===== config.mk =====
export PLATFORM = asap7
export DESIGN_NAME = axil_slave_wr_regs_flat
export DESIGN_NICKNAME = d
export VERILOG_FILES = /design/src/rtl/axi_lite_pkg.sv /design/src/rtl/axil_slave_wr_regs_if.sv /design/src/rtl/axil_regfile_bytewr.sv /design/src/rtl/axil_slave_wr_regs.sv /design/src/flat_wrapper.sv
export SDC_FILE = /design/constraint.sdc
export NUM_CORES = 1
export LEC_CHECK = 0
export BUFFER_PORTS_ARGS = -buffer_cell BUFx4_ASAP7_75t_R
export CORE_UTILIZATION = 55
export CORNER = WC
export DETAILED_ROUTE_END_ITERATION = 16
export GPL_TIMING_DRIVEN = 0
export HOLD_SLACK_MARGIN = 2.0
export PLACE_DENSITY_LB_ADDON = 0.15
export SETUP_SLACK_MARGIN = 40.0
export SYNTH_ARGS = -nofsm -noshare
export SYNTH_HDL_FRONTEND = slang
export SYNTH_HIERARCHICAL = 1
export SYNTH_MINIMUM_KEEP_SIZE = 0
export SYNTH_SLANG_ARGS = --single-unit
export TNS_END_PERCENT = 1

===== constraint.sdc =====
# times in ps, capacitances in fF
create_clock -name i_clk -period 660 [get_ports i_clk]
set_clock_uncertainty 15 [all_clocks]
set_input_delay 165 -clock i_clk [delete_from_list [all_inputs] [get_ports i_clk]]
set_output_delay 165 -clock i_clk [all_outputs]
set_load 1 [all_outputs]

===== src/rtl/axi_lite_pkg.sv =====
// Shared AXI-Lite definitions: bus widths, response codes and a byte-strobe merge helper.
package axi_lite_pkg;

    localparam int AXI_ADDR_W = 32;
    localparam int AXI_DATA_W = 32;
    localparam int AXI_STRB_W = AXI_DATA_W / 8;

    localparam logic [1:0] RESP_OKAY   = 2'b00;
    localparam logic [1:0] RESP_EXOKAY = 2'b01;
    localparam logic [1:0] RESP_SLVERR = 2'b10;
    localparam logic [1:0] RESP_DECERR = 2'b11;

    // Replace only the bytes of cur whose strobe bit is set.
    function automatic logic [AXI_DATA_W-1:0] strb_merge(
        input logic [AXI_DATA_W-1:0] cur,
        input logic [AXI_DATA_W-1:0] wdata,
        input logic [AXI_STRB_W-1:0] strb
    );
        logic [AXI_DATA_W-1:0] res;
        res = cur;
        for (int b = 0; b < AXI_STRB_W; b++) begin
            if (strb[b]) begin
                res[8*b +: 8] = wdata[8*b +: 8];
            end
        end
        return res;
    endfunction

endpackage


===== src/rtl/axil_slave_wr_regs_if.sv =====
// AXI-Lite write channels (AW, W, B) bundled with master and slave views.
interface axil_slave_wr_regs_if;
    import axi_lite_pkg::*;

    logic                  awvalid;
    logic                  awready;
    logic [AXI_ADDR_W-1:0] awaddr;
    logic                  wvalid;
    logic                  wready;
    logic [AXI_DATA_W-1:0] wdata;
    logic [AXI_STRB_W-1:0] wstrb;
    logic                  bvalid;
    logic                  bready;
    logic [1:0]            bresp;

    modport master (
        output awvalid, awaddr, wvalid, wdata, wstrb, bready,
        input  awready, wready, bvalid, bresp
    );

    modport slave (
        input  awvalid, awaddr, wvalid, wdata, wstrb, bready,
        output awready, wready, bvalid, bresp
    );

endinterface


===== src/rtl/axil_regfile_bytewr.sv =====
// NUM_REGS x 32-bit register array with indexed byte-strobed writes and a flat read-out.
module axil_regfile_bytewr
    import axi_lite_pkg::*;
#(
    parameter int NUM_REGS = 16
) (
    input  logic                           i_clk,
    input  logic                           i_resetn,
    input  logic                           we_i,
    input  logic [$clog2(NUM_REGS)-1:0]    idx_i,
    input  logic [AXI_DATA_W-1:0]          data_i,
    input  logic [AXI_STRB_W-1:0]          strb_i,
    output logic [NUM_REGS*AXI_DATA_W-1:0] regs_o
);

    logic [AXI_DATA_W-1:0] regs_q [NUM_REGS];

    always_ff @(posedge i_clk) begin
        if (!i_resetn) begin
            for (int k = 0; k < NUM_REGS; k++) begin
                regs_q[k] <= '0;
            end
        end else if (we_i) begin
            regs_q[idx_i] <= strb_merge(regs_q[idx_i], data_i, strb_i);
        end
    end

    for (genvar k = 0; k < NUM_REGS; k++) begin : g_flat
        assign regs_o[k*AXI_DATA_W +: AXI_DATA_W] = regs_q[k];
    end

endmodule


===== src/rtl/axil_slave_wr_regs.sv =====
// AXI-Lite write responder: independent AW/W holding slots, address decode, B response
// and commit into a byte-strobed register file exported flat.
module axil_slave_wr_regs
    import axi_lite_pkg::*;
#(
    parameter int          NUM_REGS  = 16,
    parameter logic [31:0] BASE_ADDR = 32'h0000_0000
) (
    input  logic                           i_clk,
    input  logic                           i_resetn,
    axil_slave_wr_regs_if.slave            s_axi,
    output logic [NUM_REGS*AXI_DATA_W-1:0] o_regs,
    output logic                           o_wr_pulse,
    output logic [$clog2(NUM_REGS)-1:0]    o_wr_idx
);

    localparam int              IDX_W = $clog2(NUM_REGS);
    localparam logic [AXI_ADDR_W-1:0] SPAN = AXI_ADDR_W'(NUM_REGS * 4);

    logic                  aw_full_q, aw_full_d;
    logic                  w_full_q, w_full_d;
    logic                  bvalid_q, bvalid_d;
    logic [1:0]            bresp_q, bresp_d;
    logic                  wr_pulse_q, wr_pulse_d;
    logic [IDX_W-1:0]      wr_idx_q, wr_idx_d;

    logic [AXI_ADDR_W-1:0] addr_q;
    logic [AXI_DATA_W-1:0] wdata_q;
    logic [AXI_STRB_W-1:0] wstrb_q;

    logic                  aw_hs;
    logic                  w_hs;
    logic                  commit;
    logic                  addr_ok;
    logic [AXI_ADDR_W-1:0] offset;
    logic [IDX_W-1:0]      dec_idx;

    assign s_axi.awready = !aw_full_q;
    assign s_axi.wready  = !w_full_q;
    assign s_axi.bvalid  = bvalid_q;
    assign s_axi.bresp   = bresp_q;
    assign o_wr_pulse    = wr_pulse_q;
    assign o_wr_idx      = wr_idx_q;

    assign aw_hs = s_axi.awvalid && !aw_full_q;
    assign w_hs  = s_axi.wvalid && !w_full_q;

    // Offset arithmetic wraps, so addresses below BASE_ADDR land far out of range.
    assign offset  = addr_q - BASE_ADDR;
    assign addr_ok = (addr_q[1:0] == 2'b00) && (offset < SPAN);
    assign dec_idx = offset[IDX_W+1:2];

    // A held pair may commit only once the B slot is free or being drained this edge.
    assign commit = aw_full_q && w_full_q && (!bvalid_q || s_axi.bready);

    always_comb begin
        aw_full_d  = aw_full_q;
        w_full_d   = w_full_q;
        bvalid_d   = bvalid_q;
        bresp_d    = bresp_q;
        wr_pulse_d = 1'b0;
        wr_idx_d   = wr_idx_q;

        if (bvalid_q && s_axi.bready) begin
            bvalid_d = 1'b0;
        end

        if (commit) begin
            aw_full_d  = 1'b0;
            w_full_d   = 1'b0;
            bvalid_d   = 1'b1;
            bresp_d    = addr_ok ? RESP_OKAY : RESP_SLVERR;
            wr_pulse_d = addr_ok;
            if (addr_ok) begin
                wr_idx_d = dec_idx;
            end
        end

        if (aw_hs) begin
            aw_full_d = 1'b1;
        end
        if (w_hs) begin
            w_full_d = 1'b1;
        end
    end

    always_ff @(posedge i_clk) begin
        if (!i_resetn) begin
            aw_full_q  <= 1'b0;
            w_full_q   <= 1'b0;
            bvalid_q   <= 1'b0;
            bresp_q    <= RESP_OKAY;
            wr_pulse_q <= 1'b0;
            wr_idx_q   <= '0;
        end else begin
            aw_full_q  <= aw_full_d;
            w_full_q   <= w_full_d;
            bvalid_q   <= bvalid_d;
            bresp_q    <= bresp_d;
            wr_pulse_q <= wr_pulse_d;
            wr_idx_q   <= wr_idx_d;
        end
    end

    // Payload slots carry no reset; the full flags alone say whether they hold anything.
    always_ff @(posedge i_clk) begin
        if (aw_hs) begin
            addr_q <= s_axi.awaddr;
        end
        if (w_hs) begin
            wdata_q <= s_axi.wdata;
            wstrb_q <= s_axi.wstrb;
        end
    end

    axil_regfile_bytewr #(
        .NUM_REGS (NUM_REGS)
    ) u_regfile (
        .i_clk    (i_clk),
        .i_resetn (i_resetn),
        .we_i     (commit && addr_ok),
        .idx_i    (dec_idx),
        .data_i   (wdata_q),
        .strb_i   (wstrb_q),
        .regs_o   (o_regs)
    );

endmodule


===== src/flat_wrapper.sv =====
// flat-port wrapper written by rule: the top's interface ports become plain ports
module axil_slave_wr_regs_flat import axi_lite_pkg::*;
#(
    parameter int          NUM_REGS  = 16,
    parameter logic [31:0] BASE_ADDR = 32'h0000_0000
)
  (i_clk, i_resetn, o_regs, o_wr_pulse, o_wr_idx, s_axi_awvalid, s_axi_awaddr, s_axi_wvalid, s_axi_wdata, s_axi_wstrb, s_axi_bready, s_axi_awready, s_axi_wready, s_axi_bvalid, s_axi_bresp);
  axil_slave_wr_regs_if s_axi_i ();
  input  logic i_clk;
  input  logic i_resetn;
  output logic [NUM_REGS*AXI_DATA_W-1:0] o_regs;
  output logic o_wr_pulse;
  output logic [$clog2(NUM_REGS)-1:0] o_wr_idx;
  input wire logic [$bits(s_axi_i.awvalid)-1:0] s_axi_awvalid;
  input wire logic [$bits(s_axi_i.awaddr)-1:0] s_axi_awaddr;
  input wire logic [$bits(s_axi_i.wvalid)-1:0] s_axi_wvalid;
  input wire logic [$bits(s_axi_i.wdata)-1:0] s_axi_wdata;
  input wire logic [$bits(s_axi_i.wstrb)-1:0] s_axi_wstrb;
  input wire logic [$bits(s_axi_i.bready)-1:0] s_axi_bready;
  output wire logic [$bits(s_axi_i.awready)-1:0] s_axi_awready;
  output wire logic [$bits(s_axi_i.wready)-1:0] s_axi_wready;
  output wire logic [$bits(s_axi_i.bvalid)-1:0] s_axi_bvalid;
  output wire logic [$bits(s_axi_i.bresp)-1:0] s_axi_bresp;
  assign s_axi_i.awvalid = s_axi_awvalid;
  assign s_axi_i.awaddr = s_axi_awaddr;
  assign s_axi_i.wvalid = s_axi_wvalid;
  assign s_axi_i.wdata = s_axi_wdata;
  assign s_axi_i.wstrb = s_axi_wstrb;
  assign s_axi_i.bready = s_axi_bready;
  assign s_axi_awready = s_axi_i.awready;
  assign s_axi_wready = s_axi_i.wready;
  assign s_axi_bvalid = s_axi_i.bvalid;
  assign s_axi_bresp = s_axi_i.bresp;
  axil_slave_wr_regs #(.NUM_REGS(NUM_REGS), .BASE_ADDR(BASE_ADDR)) u_core (.i_clk(i_clk), .i_resetn(i_resetn), .s_axi(s_axi_i), .o_regs(o_regs), .o_wr_pulse(o_wr_pulse), .o_wr_idx(o_wr_idx));
endmodule

===== asap7_excerpts/config.mk =====
# Excerpt of asap7/config.mk
# A value set with ?= is a default, which the design's own settings replace.
export DONT_USE_CELLS          = *x1p*_ASAP7* *xp*_ASAP7*
export DONT_USE_CELLS          += SDF* ICG*
export IO_PLACER_H             ?= M4
export IO_PLACER_V             ?= M5
export PLACE_DENSITY ?= 0.60
export MIN_ROUTING_LAYER       ?= M2
export MIN_CLK_ROUTING_LAYER   ?= M4
export MAX_ROUTING_LAYER       ?= M7

===== asap7_excerpts/tech.lef =====
# Excerpt of asap7/lef/asap7_tech_1x_201209.lef
LAYER M1
  TYPE ROUTING ;
  DIRECTION VERTICAL ;
  PITCH 0.036 ;
  WIDTH 0.018 ;
END M1
LAYER M2
  TYPE ROUTING ;
  DIRECTION HORIZONTAL ;
  WIDTH 0.018 ;
  PITCH 0.045 0.036 ;
END M2
LAYER M3
  TYPE ROUTING ;
  DIRECTION VERTICAL ;
  PITCH 0.036 ;
  WIDTH 0.018 ;
END M3
LAYER M4
  TYPE ROUTING ;
  DIRECTION HORIZONTAL ;
  PITCH 0.048 ;
  WIDTH 0.024 ;
END M4
LAYER M5
  TYPE ROUTING ;
  DIRECTION VERTICAL ;
  PITCH 0.048 ;
  WIDTH 0.024 ;
END M5
LAYER M6
  TYPE ROUTING ;
  DIRECTION HORIZONTAL ;
  PITCH 0.064 ;
  WIDTH 0.032 ;
END M6
LAYER M7
  TYPE ROUTING ;
  DIRECTION VERTICAL ;
  PITCH 0.064 ;
  WIDTH 0.032 ;
  TYPE ROUTING ;
  DIRECTION VERTICAL ;
END M7
# Excerpt of asap7/lef/asap7sc7p5t_28_R_1x_220121a.lef
SITE asap7sc7p5t
  CLASS CORE ;
  SIZE 0.054 BY 0.270 ;
END asap7sc7p5t

===== asap7_excerpts/setRC.tcl =====
# Excerpt of asap7/setRC.tcl
# Resistance in kohm and capacitance in fF, per um of wire. Final timing uses extracted values instead.
set_layer_rc -layer M2 -resistance 4.62311E-02 -capacitance 1.84542E-01
set_layer_rc -layer M3 -resistance 3.63251E-02 -capacitance 1.53955E-01
set_layer_rc -layer M4 -resistance 2.03083E-02 -capacitance 1.89434E-01
set_layer_rc -layer M5 -resistance 1.93005E-02 -capacitance 1.71593E-01
set_layer_rc -layer M6 -resistance 1.18619E-02 -capacitance 1.76146E-01
set_layer_rc -layer M7 -resistance 1.25311E-02 -capacitance 1.47030E-01
set_wire_rc -signal -resistance 3.23151E-02 -capacitance 1.73323E-01
set_wire_rc -clock -resistance 5.13971E-02 -capacitance 1.44549E-01

===== asap7_excerpts/cells.lib =====
/* Excerpt of the cell library that the flow read, with its values unchanged. It holds, for a
   selection of cell families, the type with the most instances after synthesis of the first run.
   Some cells of the worst setup path after synthesis of the first run are included. Some of that
   path's arcs have their delay table, with only the index points near the path's slews and loads.
   The other tables are samples, cut to their first index points. Units and nominal conditions, the
   same in each file, are given once. Other cells, attributes and tables are omitted. */
/* asap7/lib/NLDM/asap7sc7p5t_AO_RVT_SS_nldm_211120.lib.gz */
library (asap7sc7p5t_AO_RVT_SS_nldm_211120) {
  delay_model : table_lookup;
  capacitive_load_unit (1,ff);
  leakage_power_unit : "1pW";
  time_unit : "1ps";
  voltage_unit : "1V";
  nom_temperature : 100;
  nom_voltage : 0.63;
  operating_conditions (PVT_0P63V_100C) {
    process : 1;
    temperature : 100;
    voltage : 0.63;
  }
  lu_table_template (delay_template_7x7_x1) {
    variable_1 : input_net_transition;
    variable_2 : total_output_net_capacitance;
  }
  cell (AO21x1_ASAP7_75t_R) {
    area : 0.08748;
    leakage_power () {
      value : 1595.57;
    }
    pin (Y) {
      direction : output;
      function : "(A1 * A2) + (B)";
      max_capacitance : 46.08;
    }
    pin (A1) {
      direction : input;
      capacitance : 0.514506;
      rise_capacitance : 0.514506;
      fall_capacitance : 0.50706;
    }
    pin (A2) {
      direction : input;
      capacitance : 0.528252;
      rise_capacitance : 0.528014;
      fall_capacitance : 0.528252;
    }
    pin (B) {
      direction : input;
      capacitance : 0.529141;
      rise_capacitance : 0.525341;
      fall_capacitance : 0.529141;
    }
  }
  cell (AO21x2_ASAP7_75t_R) {
    area : 0.10206;
    pin (Y) {
      direction : output;
      function : "(A1 * A2) + (B)";
      max_capacitance : 92.16;
      timing () {
        related_pin : "A2";
        timing_sense : positive_unate;
        timing_type : combinational;
        cell_rise (delay_template_7x7_x1) {
          index_1 ("10, 20, 40");
          index_2 ("1.44, 2.88");
          values ( \
            "30.8623, 36.6639", \
            "34.1196, 39.844", \
            "40.4318, 46.1308" \
          );
        }
      }
    }
    pin (A1) {
      direction : input;
      capacitance : 0.514953;
      rise_capacitance : 0.514953;
      fall_capacitance : 0.508024;
    }
    pin (A2) {
      direction : input;
      capacitance : 0.529686;
      rise_capacitance : 0.529686;
      fall_capacitance : 0.529582;
    }
    pin (B) {
      direction : input;
      capacitance : 0.530288;
      rise_capacitance : 0.526534;
      fall_capacitance : 0.530288;
    }
  }
}
/* asap7/lib/NLDM/asap7sc7p5t_INVBUF_RVT_SS_nldm_220122.lib.gz */
library (asap7sc7p5t_INVBUF_RVT_SS_nldm_211120) {
  lu_table_template (delay_template_7x7_x1) {
    variable_1 : input_net_transition;
    variable_2 : total_output_net_capacitance;
  }
  cell (BUFx12f_ASAP7_75t_R) {
    area : 0.26244;
    pin (Y) {
      direction : output;
      function : "A";
      max_capacitance : 368.64;
      timing () {
        related_pin : "A";
        timing_sense : positive_unate;
        timing_type : combinational;
        cell_rise (delay_template_7x7_x1) {
          index_1 ("10, 20");
          index_2 ("5.76, 11.52, 23.04");
          values ( \
            "22.8209, 26.7596, 33.6961", \
            "26.4584, 30.3715, 37.3318" \
          );
        }
      }
    }
    pin (A) {
      direction : input;
      capacitance : 2.17579;
      rise_capacitance : 2.17579;
      fall_capacitance : 2.17482;
    }
  }
  cell (INVx1_ASAP7_75t_R) {
    area : 0.04374;
    leakage_power () {
      value : 707.158;
    }
    pin (Y) {
      direction : output;
      function : "!A";
      max_capacitance : 46.08;
    }
    pin (A) {
      direction : input;
      capacitance : 0.578766;
      rise_capacitance : 0.578766;
      fall_capacitance : 0.578112;
    }
  }
}
/* asap7/lib/NLDM/asap7sc7p5t_SEQ_RVT_SS_nldm_220123.lib */
library (asap7sc7p5t_SEQ_RVT_SS_nldm_220123) {
  power_lut_template (passive_power_template_7x1) {
    variable_1 : input_transition_time;
  }
  cell (DFFHQNx1_ASAP7_75t_R) {
    area : 0.2916;
    leakage_power () {
      value : 3148.24;
    }
    pin (QN) {
      direction : output;
      function : "IQN";
      max_capacitance : 46.08;
    }
    pin (CLK) {
      direction : input;
      capacitance : 0.446638;
      rise_capacitance : 0.446567;
      fall_capacitance : 0.446638;
      internal_power () {
        when : "(!D * !QN)";
        fall_power (passive_power_template_7x1) {
          index_1 ("5, 10, 20");
          values ( \
            "0.451302, 0.449199, 0.445102" \
          );
        }
      }
    }
    pin (D) {
      direction : input;
      capacitance : 0.524726;
      rise_capacitance : 0.524726;
      fall_capacitance : 0.518657;
    }
    ff (IQN,IQNN) {
      clocked_on : "CLK";
      next_state : "!D";
    }
  }
}
/* asap7/lib/NLDM/asap7sc7p5t_SIMPLE_RVT_SS_nldm_211120.lib.gz */
library (asap7sc7p5t_SIMPLE_RVT_SS_nldm_211120) {
  lu_table_template (delay_template_7x7_x1) {
    variable_1 : input_net_transition;
    variable_2 : total_output_net_capacitance;
  }
  power_lut_template (power_template_7x7_x1) {
    variable_1 : input_transition_time;
    variable_2 : total_output_net_capacitance;
  }
  cell (AND3x1_ASAP7_75t_R) {
    area : 0.08748;
    leakage_power () {
      value : 1507.8;
    }
    pin (Y) {
      direction : output;
      function : "(A * B * C)";
      max_capacitance : 46.08;
      timing () {
        related_pin : "B";
        timing_sense : positive_unate;
        timing_type : combinational;
        cell_rise (delay_template_7x7_x1) {
          index_1 ("20, 40");
          index_2 ("0.72, 1.44");
          values ( \
            "37.3614, 43.2361", \
            "42.0792, 47.922" \
          );
        }
      }
      internal_power () {
        related_pin : "C";
        rise_power (power_template_7x7_x1) {
          index_1 ("5, 10");
          index_2 ("0.72, 1.44, 2.88");
          values ( \
            "0.080771, 0.0837725, 0.0868587", \
            "0.0788434, 0.0817782, 0.0848613" \
          );
        }
      }
    }
    pin (A) {
      direction : input;
      capacitance : 0.548668;
      rise_capacitance : 0.547046;
      fall_capacitance : 0.548668;
    }
    pin (B) {
      direction : input;
      capacitance : 0.511133;
      rise_capacitance : 0.511133;
      fall_capacitance : 0.501984;
    }
    pin (C) {
      direction : input;
      capacitance : 0.510343;
      rise_capacitance : 0.510343;
      fall_capacitance : 0.499426;
    }
  }
  cell (AND4x1_ASAP7_75t_R) {
    area : 0.10206;
    pin (Y) {
      direction : output;
      function : "(A * B * C * D)";
      max_capacitance : 46.08;
      timing () {
        related_pin : "A";
        timing_sense : positive_unate;
        timing_type : combinational;
        cell_rise (delay_template_7x7_x1) {
          index_1 ("10, 20");
          index_2 ("0.72, 1.44");
          values ( \
            "40.2212, 46.7125", \
            "42.5681, 49.0651" \
          );
        }
      }
    }
    pin (A) {
      direction : input;
      capacitance : 0.553061;
      rise_capacitance : 0.552403;
      fall_capacitance : 0.553061;
    }
    pin (B) {
      direction : input;
      capacitance : 0.510941;
      rise_capacitance : 0.510941;
      fall_capacitance : 0.502132;
    }
    pin (C) {
      direction : input;
      capacitance : 0.507309;
      rise_capacitance : 0.507309;
      fall_capacitance : 0.496968;
    }
    pin (D) {
      direction : input;
      capacitance : 0.526481;
      rise_capacitance : 0.526481;
      fall_capacitance : 0.514802;
    }
  }
  cell (OR2x2_ASAP7_75t_R) {
    area : 0.08748;
    pin (Y) {
      direction : output;
      function : "(A) + (B)";
      max_capacitance : 92.16;
      timing () {
        related_pin : "B";
        timing_sense : positive_unate;
        timing_type : combinational;
        cell_rise (delay_template_7x7_x1) {
          index_1 ("5, 10");
          index_2 ("1.44, 2.88, 5.76");
          values ( \
            "25.4373, 30.8052, 40.5336", \
            "27.3071, 32.6016, 42.3941" \
          );
        }
      }
    }
    pin (A) {
      direction : input;
      capacitance : 0.473034;
      rise_capacitance : 0.464643;
      fall_capacitance : 0.473034;
    }
    pin (B) {
      direction : input;
      capacitance : 0.486821;
      rise_capacitance : 0.486821;
      fall_capacitance : 0.485815;
    }
  }
}

# The excerpt's cells in the synthesized netlist of the first run
# synth_cells_by_type
cell	count	area_um2
DFFHQNx1	589	171.752
INVx1	566	24.757
AND3x1	525	45.927
AO21x1	361	31.580
AO21x2	218	22.249
AND4x1	21	2.143
OR2x2	7	0.612
BUFx12f	2	0.525
types not in the excerpt (20)	385	37.646
all cells	2674	337.192

# Cell delays on the worst setup path before layout of the first run
# Ideal clock, no wire load.
# synth_launch
path_type	in2reg
input_arrival_ps	165.0
# synth_path_arcs
cell	pins	edges	input_slew_ps	load_cap_fF	arc_delay_ps	out_arrival_ps
OR2x2	B to Y	rise to rise	0.0	2.68	28.2	193.2
AND3x1	A to Y	rise to rise	26.3	0.55	36.9	230.1
AND4x1	A to Y	rise to rise	18.3	1.12	45.8	275.9
BUFx6f	A to Y	rise to rise	28.5	5.40	32.2	308.1
BUFx12f	A to Y	rise to rise	19.4	11.68	30.2	338.3
AND3x1	B to Y	rise to rise	21.3	0.59	36.6	374.9
BUFx3	A to Y	rise to rise	18.9	4.77	34.9	409.8
BUFx3	A to Y	rise to rise	28.9	7.51	44.4	454.2
AND2x2	A to Y	rise to rise	41.7	4.24	47.9	502.0
AO21x2	A2 to Y	rise to rise	38.3	0.52	36.3	538.3
# synth_capture
arrival_time_ps	538.3
required_time_ps	616.7
slack_ps	78.4

==> metrics, run 1 <==
outcome=finished clean; Seq pwr share=0.532; Post-DP Area=around 400 um^2; WL M4=roughly 1700 um; Final Instance Area=roughly 420 um^2; first-pass GRT wire length=~15000 um; die height=approximately 27 um; latest clock arrival within the worst-skew pair=151 ps; vias in the first global route=roughly 24k; Required @ worst endpoint=778 ps; PortBufs=593; Setup Buffers After CTS=0; final worst slack=55.1 ps; Max VDD drop=roughly 0.002 V; Detailed Routing Iterations Pass 1=4; Final setup viols=0; Clk pwr share=0.376; min cycle time layout=~600 ps; PwrDens=between 3000 and 4000 nW/um^2; area leader, netlist=DFFHQNx1; length of routed wiring on M2=approximately 3500 um; Net Sw Power=~0.00039 W; setup TNS=0 ps; hold slack=approximately 41 ps; starting density of the core=0.555; crit path DAT=723 ps; post-synthesis sequential area ratio=0.509; Worst setup EP type=flop; CTS Buf Count=31; M3 WL post-DR=4920 um; crit share post-route=0.916; clock buffer depth=3; largest net degree at the start of global routing=25; Cell Area, Synth=roughly 340 um^2; nets@finish=around 3.4k; CTS resizes=0; Remaining Overflow, GRT=0; Warnings, synthesis=34; Final Hold Viols=0; Routed Antenna Nets=0; H-Tree Depth=1; RSZ-0062 raised after global routing=false; pre-CTS setup slack=-19.9 ps; via count=around 27k; CTS Hold Bufs=0; Combinational Power Share=0.092; Cell Int Power=0.00122 W; HPWL Detailed=8200 um; Max-slew headroom=0.535; GRT Total Usage=0.169; ratio of cells with drive above 1 in the final layout=0.337; DR iter-0 viols=626; CTS tree=done; total chip power=around 0.0016 W; post-synth top area share=0.509; Syn Nets=about 2.7k; clk slew on worst S/H paths=around 28 ps; post-synthesis register bit count=between 500 and 600; DIE AREA=~700 um^2; Syn Inst Count=approximately 2.7k; clock sinks=roughly 600; Sw Share=0.243; Achievable Freq=1650 MHz; Hold Path Class=input pin to flop; Synth area leaders=DFFHQNx1 51%, AND3x1 14%, AO21x1 9.4%; crit path kind=flop to flop; DRC violations left=0; Root Buffer=BUFx8; Syn Area/Cell=about 0.13 um^2; Area growth syn-to-layout=23.7%; final wirelength=approximately 11000 um; core area=a little over 600 um^2; Die W=~27 um; Yosys cell types=28; Critical Path Source Type=flop; Avg WL per Cell=~3.0 um; slew at the pin closest to its max-slew limit=approximately 150 ps; crit-path max FO=10; Site Rows=91; max_cap viols=0; LEAKAGE=between 7000 and 8000 nW; I/O pins=roughly 600; ant diodes=0; Vias/cell=approximately 8; Final GP Congestion=roughly 0.6; max-slew violations=0
-- placed cells by master, fill, tap and decap left out, types with 2 or more instances in the layout --
cell type  instances
NOR2x1            70
AO21x1           361
OR4x1             32
AND3x1           525
BUFx24             3
OR5x1             20
OR2x2              7
NAND2x2            6
NAND3x2            4
AND2x2            25
BUFx16f           28
INVx1            566
BUFx8              3
BUFx3             18
BUFx12f            2
DFFHQNx1         589
AND2x4            33
BUFx10             5
INVx5              2
OR3x1              8
OA21x2             2
BUFx4            593
NAND2x1            6
AO21x2           218
BUFx4f             8
OA211x2            6
AND4x1            21
BUFx2            129
BUFx6f            20
AND4x2             4
-- critical path, cell delays in order, from the launching register on --
cell and delay (ps):
DFFHQNx1 93, BUFx6f 43, NOR2x2 23, AND3x1 42
AND4x1 46, BUFx6f 34, BUFx12f 32, NAND3x2 27
BUFx6f 42, OR4x1 98, AND3x1 46, AO21x2 39
-- per-layer routing --
| metal | GRT usage | share of wire | up-vias |
|---|---|---|---|
| M1 | - | - | 9866 |
| M2 | 0.383 | 0.33 | 14400 |
| M3 | 0.344 | 0.47 | 2601 |
| M4 | 0.0667 | 0.16 | 430 |
| M5 | 0.0348 | 0.038 | 6 |
| M6 | 0 | 0.00067 | 0 |
| M7 | 0 | 0 | - |
-- area by class of cell --
cell class	count	area, um^2
buffer	166	14.2
clock buffer	50	12.9
clock inverter	5	0.948
fill	3178	191
inverter	566	24.8
multi-input combinational	1352	126
sequential	589	172
tap	182	5.31
tie	1	0.0437
timing repair buffer	593	60.5
-- cells in the mapped netlist --
library cell / instances
NAND3x2: 4
OR3x1: 8
AND3x1: 525
AOI211x1: 1
OR2x2: 7
AO21x1: 361
AO21x2: 218
DFFHQNx1: 589
BUFx12f: 2
NAND2x1: 6
NAND2x2: 6
NAND3x1: 1
OA211x2: 6
NOR2x1: 70
BUFx6f: 20
INVx1: 566
AND2x2: 26
OA21x2: 2
BUFx2: 125
NOR2x2: 1
AND4x2: 4
BUFx4f: 1
BUFx3: 18
AND4x1: 21
AND2x4: 32
OR4x1: 33
TIELOx1: 1
OR5x1: 20
-- sequential cells by signal, indices dropped and copies added, names as in the netlist --
name and count:
u_core/u_regfile/regs_q 512, u_core/addr_q 32, u_core/wdata_q 32, u_core/o_wr_idx 4
u_core/wstrb_q 4, u_core/aw_full_q 1, u_core/o_wr_pulse 1, u_core/s_axi.bresp 1
u_core/s_axi.bvalid 1, u_core/w_full_q 1
-- through the flow --
stage               cells   util
floorplan            2674      -
global placement     3449  0.663
detailed placement   3449  0.663
CTS                  3504  0.686
global route         3504  0.686
finish               3504  0.686
-- final timing paths --
check        cells past startpoint  slack, ps                              end                   from
max                             11         55  u_core/u_regfile/regs_q[14][20]       u_core/aw_full_q
min                              2         41                u_core/addr_q[24]       s_axi_awaddr[24]
max reg2reg                     11         55  u_core/u_regfile/regs_q[14][20]       u_core/aw_full_q
min reg2reg                      1         73            u_core/s_axi.bresp[1]  u_core/s_axi.bresp[1]
-- cell families after synthesis --
family	after synthesis	share of synthesized area
AND/OR/NAND/NOR	764	0.212
buffers and inverters	732	0.116
flip-flops	589	0.509
AO/OA/AOI/OAI	588	0.163
other	1	0.000130
-- power groups by stage --
| stage | sequential [W] | clock [W] | combinational [W] |
|---|---|---|---|
| 3_3_place_gp | 0.000892 | 0 | 0.000144 |
| 3_5_place_dp | 0.000892 | 0 | 0.000145 |
| 2_1_floorplan | 0.000891 | 0 | 0.0000985 |
| 6_report | 0.000864 | 0.000611 | 0.000149 |
| 5_1_grt | 0.000864 | 0.000631 | 0.000152 |
| 4_1_cts | 0.000864 | 0.000607 | 0.000146 |
(Power assumes the default switching activity.)
==> inputs of run 2 (changes only) <==
--- a/config.mk
+++ b/config.mk
@@ -6,7 +6,7 @@
 export NUM_CORES = 1
 export LEC_CHECK = 0
 export BUFFER_PORTS_ARGS = -buffer_cell BUFx4_ASAP7_75t_R
-export CORE_UTILIZATION = 55
+export CORE_UTILIZATION = 50
 export CORNER = WC
 export DETAILED_ROUTE_END_ITERATION = 16
 export GPL_TIMING_DRIVEN = 0
==> run 2 against run 1 <==
Worst setup slack got worse by 2.5 ps. Cell count increased by 1.8%. Combinational power barely moved. Flip-flop and latch count did not move. Critical endpoint is now u_core/u_regfile/regs_q[2][19]. Largest power group unchanged. Critical path depth stayed put.
==> metrics, run 2 (synthesized netlist as in run 1, its figures left out) <==
outcome=finished clean; clock sinks=589; die height=about 28 um; setup TNS=0 ps; largest register by flop count=u_core/u_regfile/regs_q; core area=665 um^2; clock buffer depth=3; Reg area=about 170 um^2; I/O pins=595; non-filler instance count after layout=approximately 3.6k; starting density of the core=0.507; Detailed Routing Iterations Pass 1=4; H-Tree Depth=2; final wirelength=roughly 11000 um; crit path DAT=around 710 ps; Avg WL per Cell=between 3 and 4 um; Die W=~28 um; Max-slew headroom=0.497; Area growth syn-to-layout=24.5%; vias in the first global route=between 20k and 25k; max_cap viols=0; Site Rows=between 90 and 100; Vias/cell=~7.6; DR iter-0 viols=635; nets@finish=between 3k and 4k; total chip power=approximately 0.0017 W; Setup Buffers After CTS=0; clk slew on worst S/H paths=about 26 ps; pre-CTS setup slack=-15.3 ps; Remaining Overflow, GRT=0; crit path kind=flop to flop; ratio of cells with drive above 1 in the final layout=0.339; via count=approximately 27k; DRC violations left=0; Critical Path Source Type=flop; GRT Total Usage=0.157; CTS resizes=0; Final Instance Area=roughly 420 um^2; Final Hold Viols=0; PwrDens=3960 nW/um^2; first-pass GRT wire length=between 15000 and 20000 um; CTS Buf Count=34; Max VDD drop=0.00203 V; Worst setup EP type=flop; latest clock arrival within the worst-skew pair=between 100 and 150 ps; most frequent cells in the layout=593 x BUFx4, 589 x DFFHQNx1, 566 x INVx1; final worst slack=around 53 ps; HPWL Detailed=roughly 8400 um; Routed Antenna Nets=0; max reg flops=512; Final GP Congestion=slightly above 0.6; crit share post-route=0.920; DIE AREA=around 800 um^2; Top Registers=u_core/u_regfile/regs_q x512, u_core/addr_q x32, u_core/wdata_q x32; Required @ worst endpoint=765 ps; min cycle time layout=between 600 and 700 ps; ant diodes=0; Inst Count DP=approximately 3.5k; multi-input logic area=~130 um^2; # fillers=approximately 3.5k; Final setup viols=0; Post-DP Area=405 um^2; CTS Hold Bufs=0; leading cell type in the layout, fill and taps excluded=BUFx4; crit-path max FO=10; Achievable Freq=1650 MHz; LEAKAGE=around 7000 nW; slew at the pin closest to its max-slew limit=around 160 ps; Hold Path Class=input pin to flop; Root Buffer=BUFx8; RSZ-0062 raised after global routing=false; PortBufs=593; max-slew violations=0; CTS tree=done; largest net degree at the start of global routing=26
run 2: changes by cell type in the layout (fill, tap and decap cells not counted), sizes merged:
cell	delta
INV	+6
CKINVDC	-1
BUF	+2
run 2: per-layer routing:
metal	wire length, um	vias up	GRT usage
M7	0	-	0
M2	3700	14400	0.344
M4	1550	429	0.0730
M3	5010	2323	0.315
M6	0	0	0
M5	434	2	0.0390
M1	-	9875	-
run 2: worst paths after layout:
check / from / to / slack [ps] / depth (start not counted)
setup / recovery: u_core/aw_full_q / u_core/u_regfile/regs_q[2][19] / 53 / 11
hold / removal: s_axi_wdata[9] / u_core/wdata_q[9] / 59 / 2
setup reg to reg: u_core/aw_full_q / u_core/u_regfile/regs_q[2][19] / 53 / 11
hold reg to reg: u_core/s_axi.bresp[1] / u_core/s_axi.bresp[1] / 76 / 1
run 2: layout make-up:
type / count / share of cell area
timing repair buffer: 593 / 0.144
clock buffer: 52 / 0.0332
tap: 238 / 0.0165
inverter: 566 / 0.0590
clock inverter: 10 / 0.00281
multi-input combinational: 1352 / 0.301
sequential: 589 / 0.409
tie: 1 / 0.000104
buffer: 166 / 0.0339
run 2: critical path, stage by stage (launching register included):
cell      delay [ps]
DFFHQNx1          93
BUFx6f            43
NOR2x2            24
AND3x1            43
AND4x1            46
BUFx6f            34
BUFx12f           32
NAND3x2           28
BUFx6f            42
OR4x1            101
AND3x1            46
AO21x2            39
run 2: power by group:
group          total, W  internal, W  switching, W
registers      0.000864     0.000853    0.00000990
clock network  0.000649     0.000353      0.000296
logic          0.000149    0.0000435      0.000101
total           0.00166      0.00125      0.000407
run 2: through the flow:
stage          hold slack [ps]   util
3_5_place_dp              72.5  0.609
6_report                  59.2  0.631
5_1_grt                   52.5  0.631
3_3_place_gp              71.0  0.609
4_1_cts                   54.8  0.631
2_1_floorplan             66.9      -
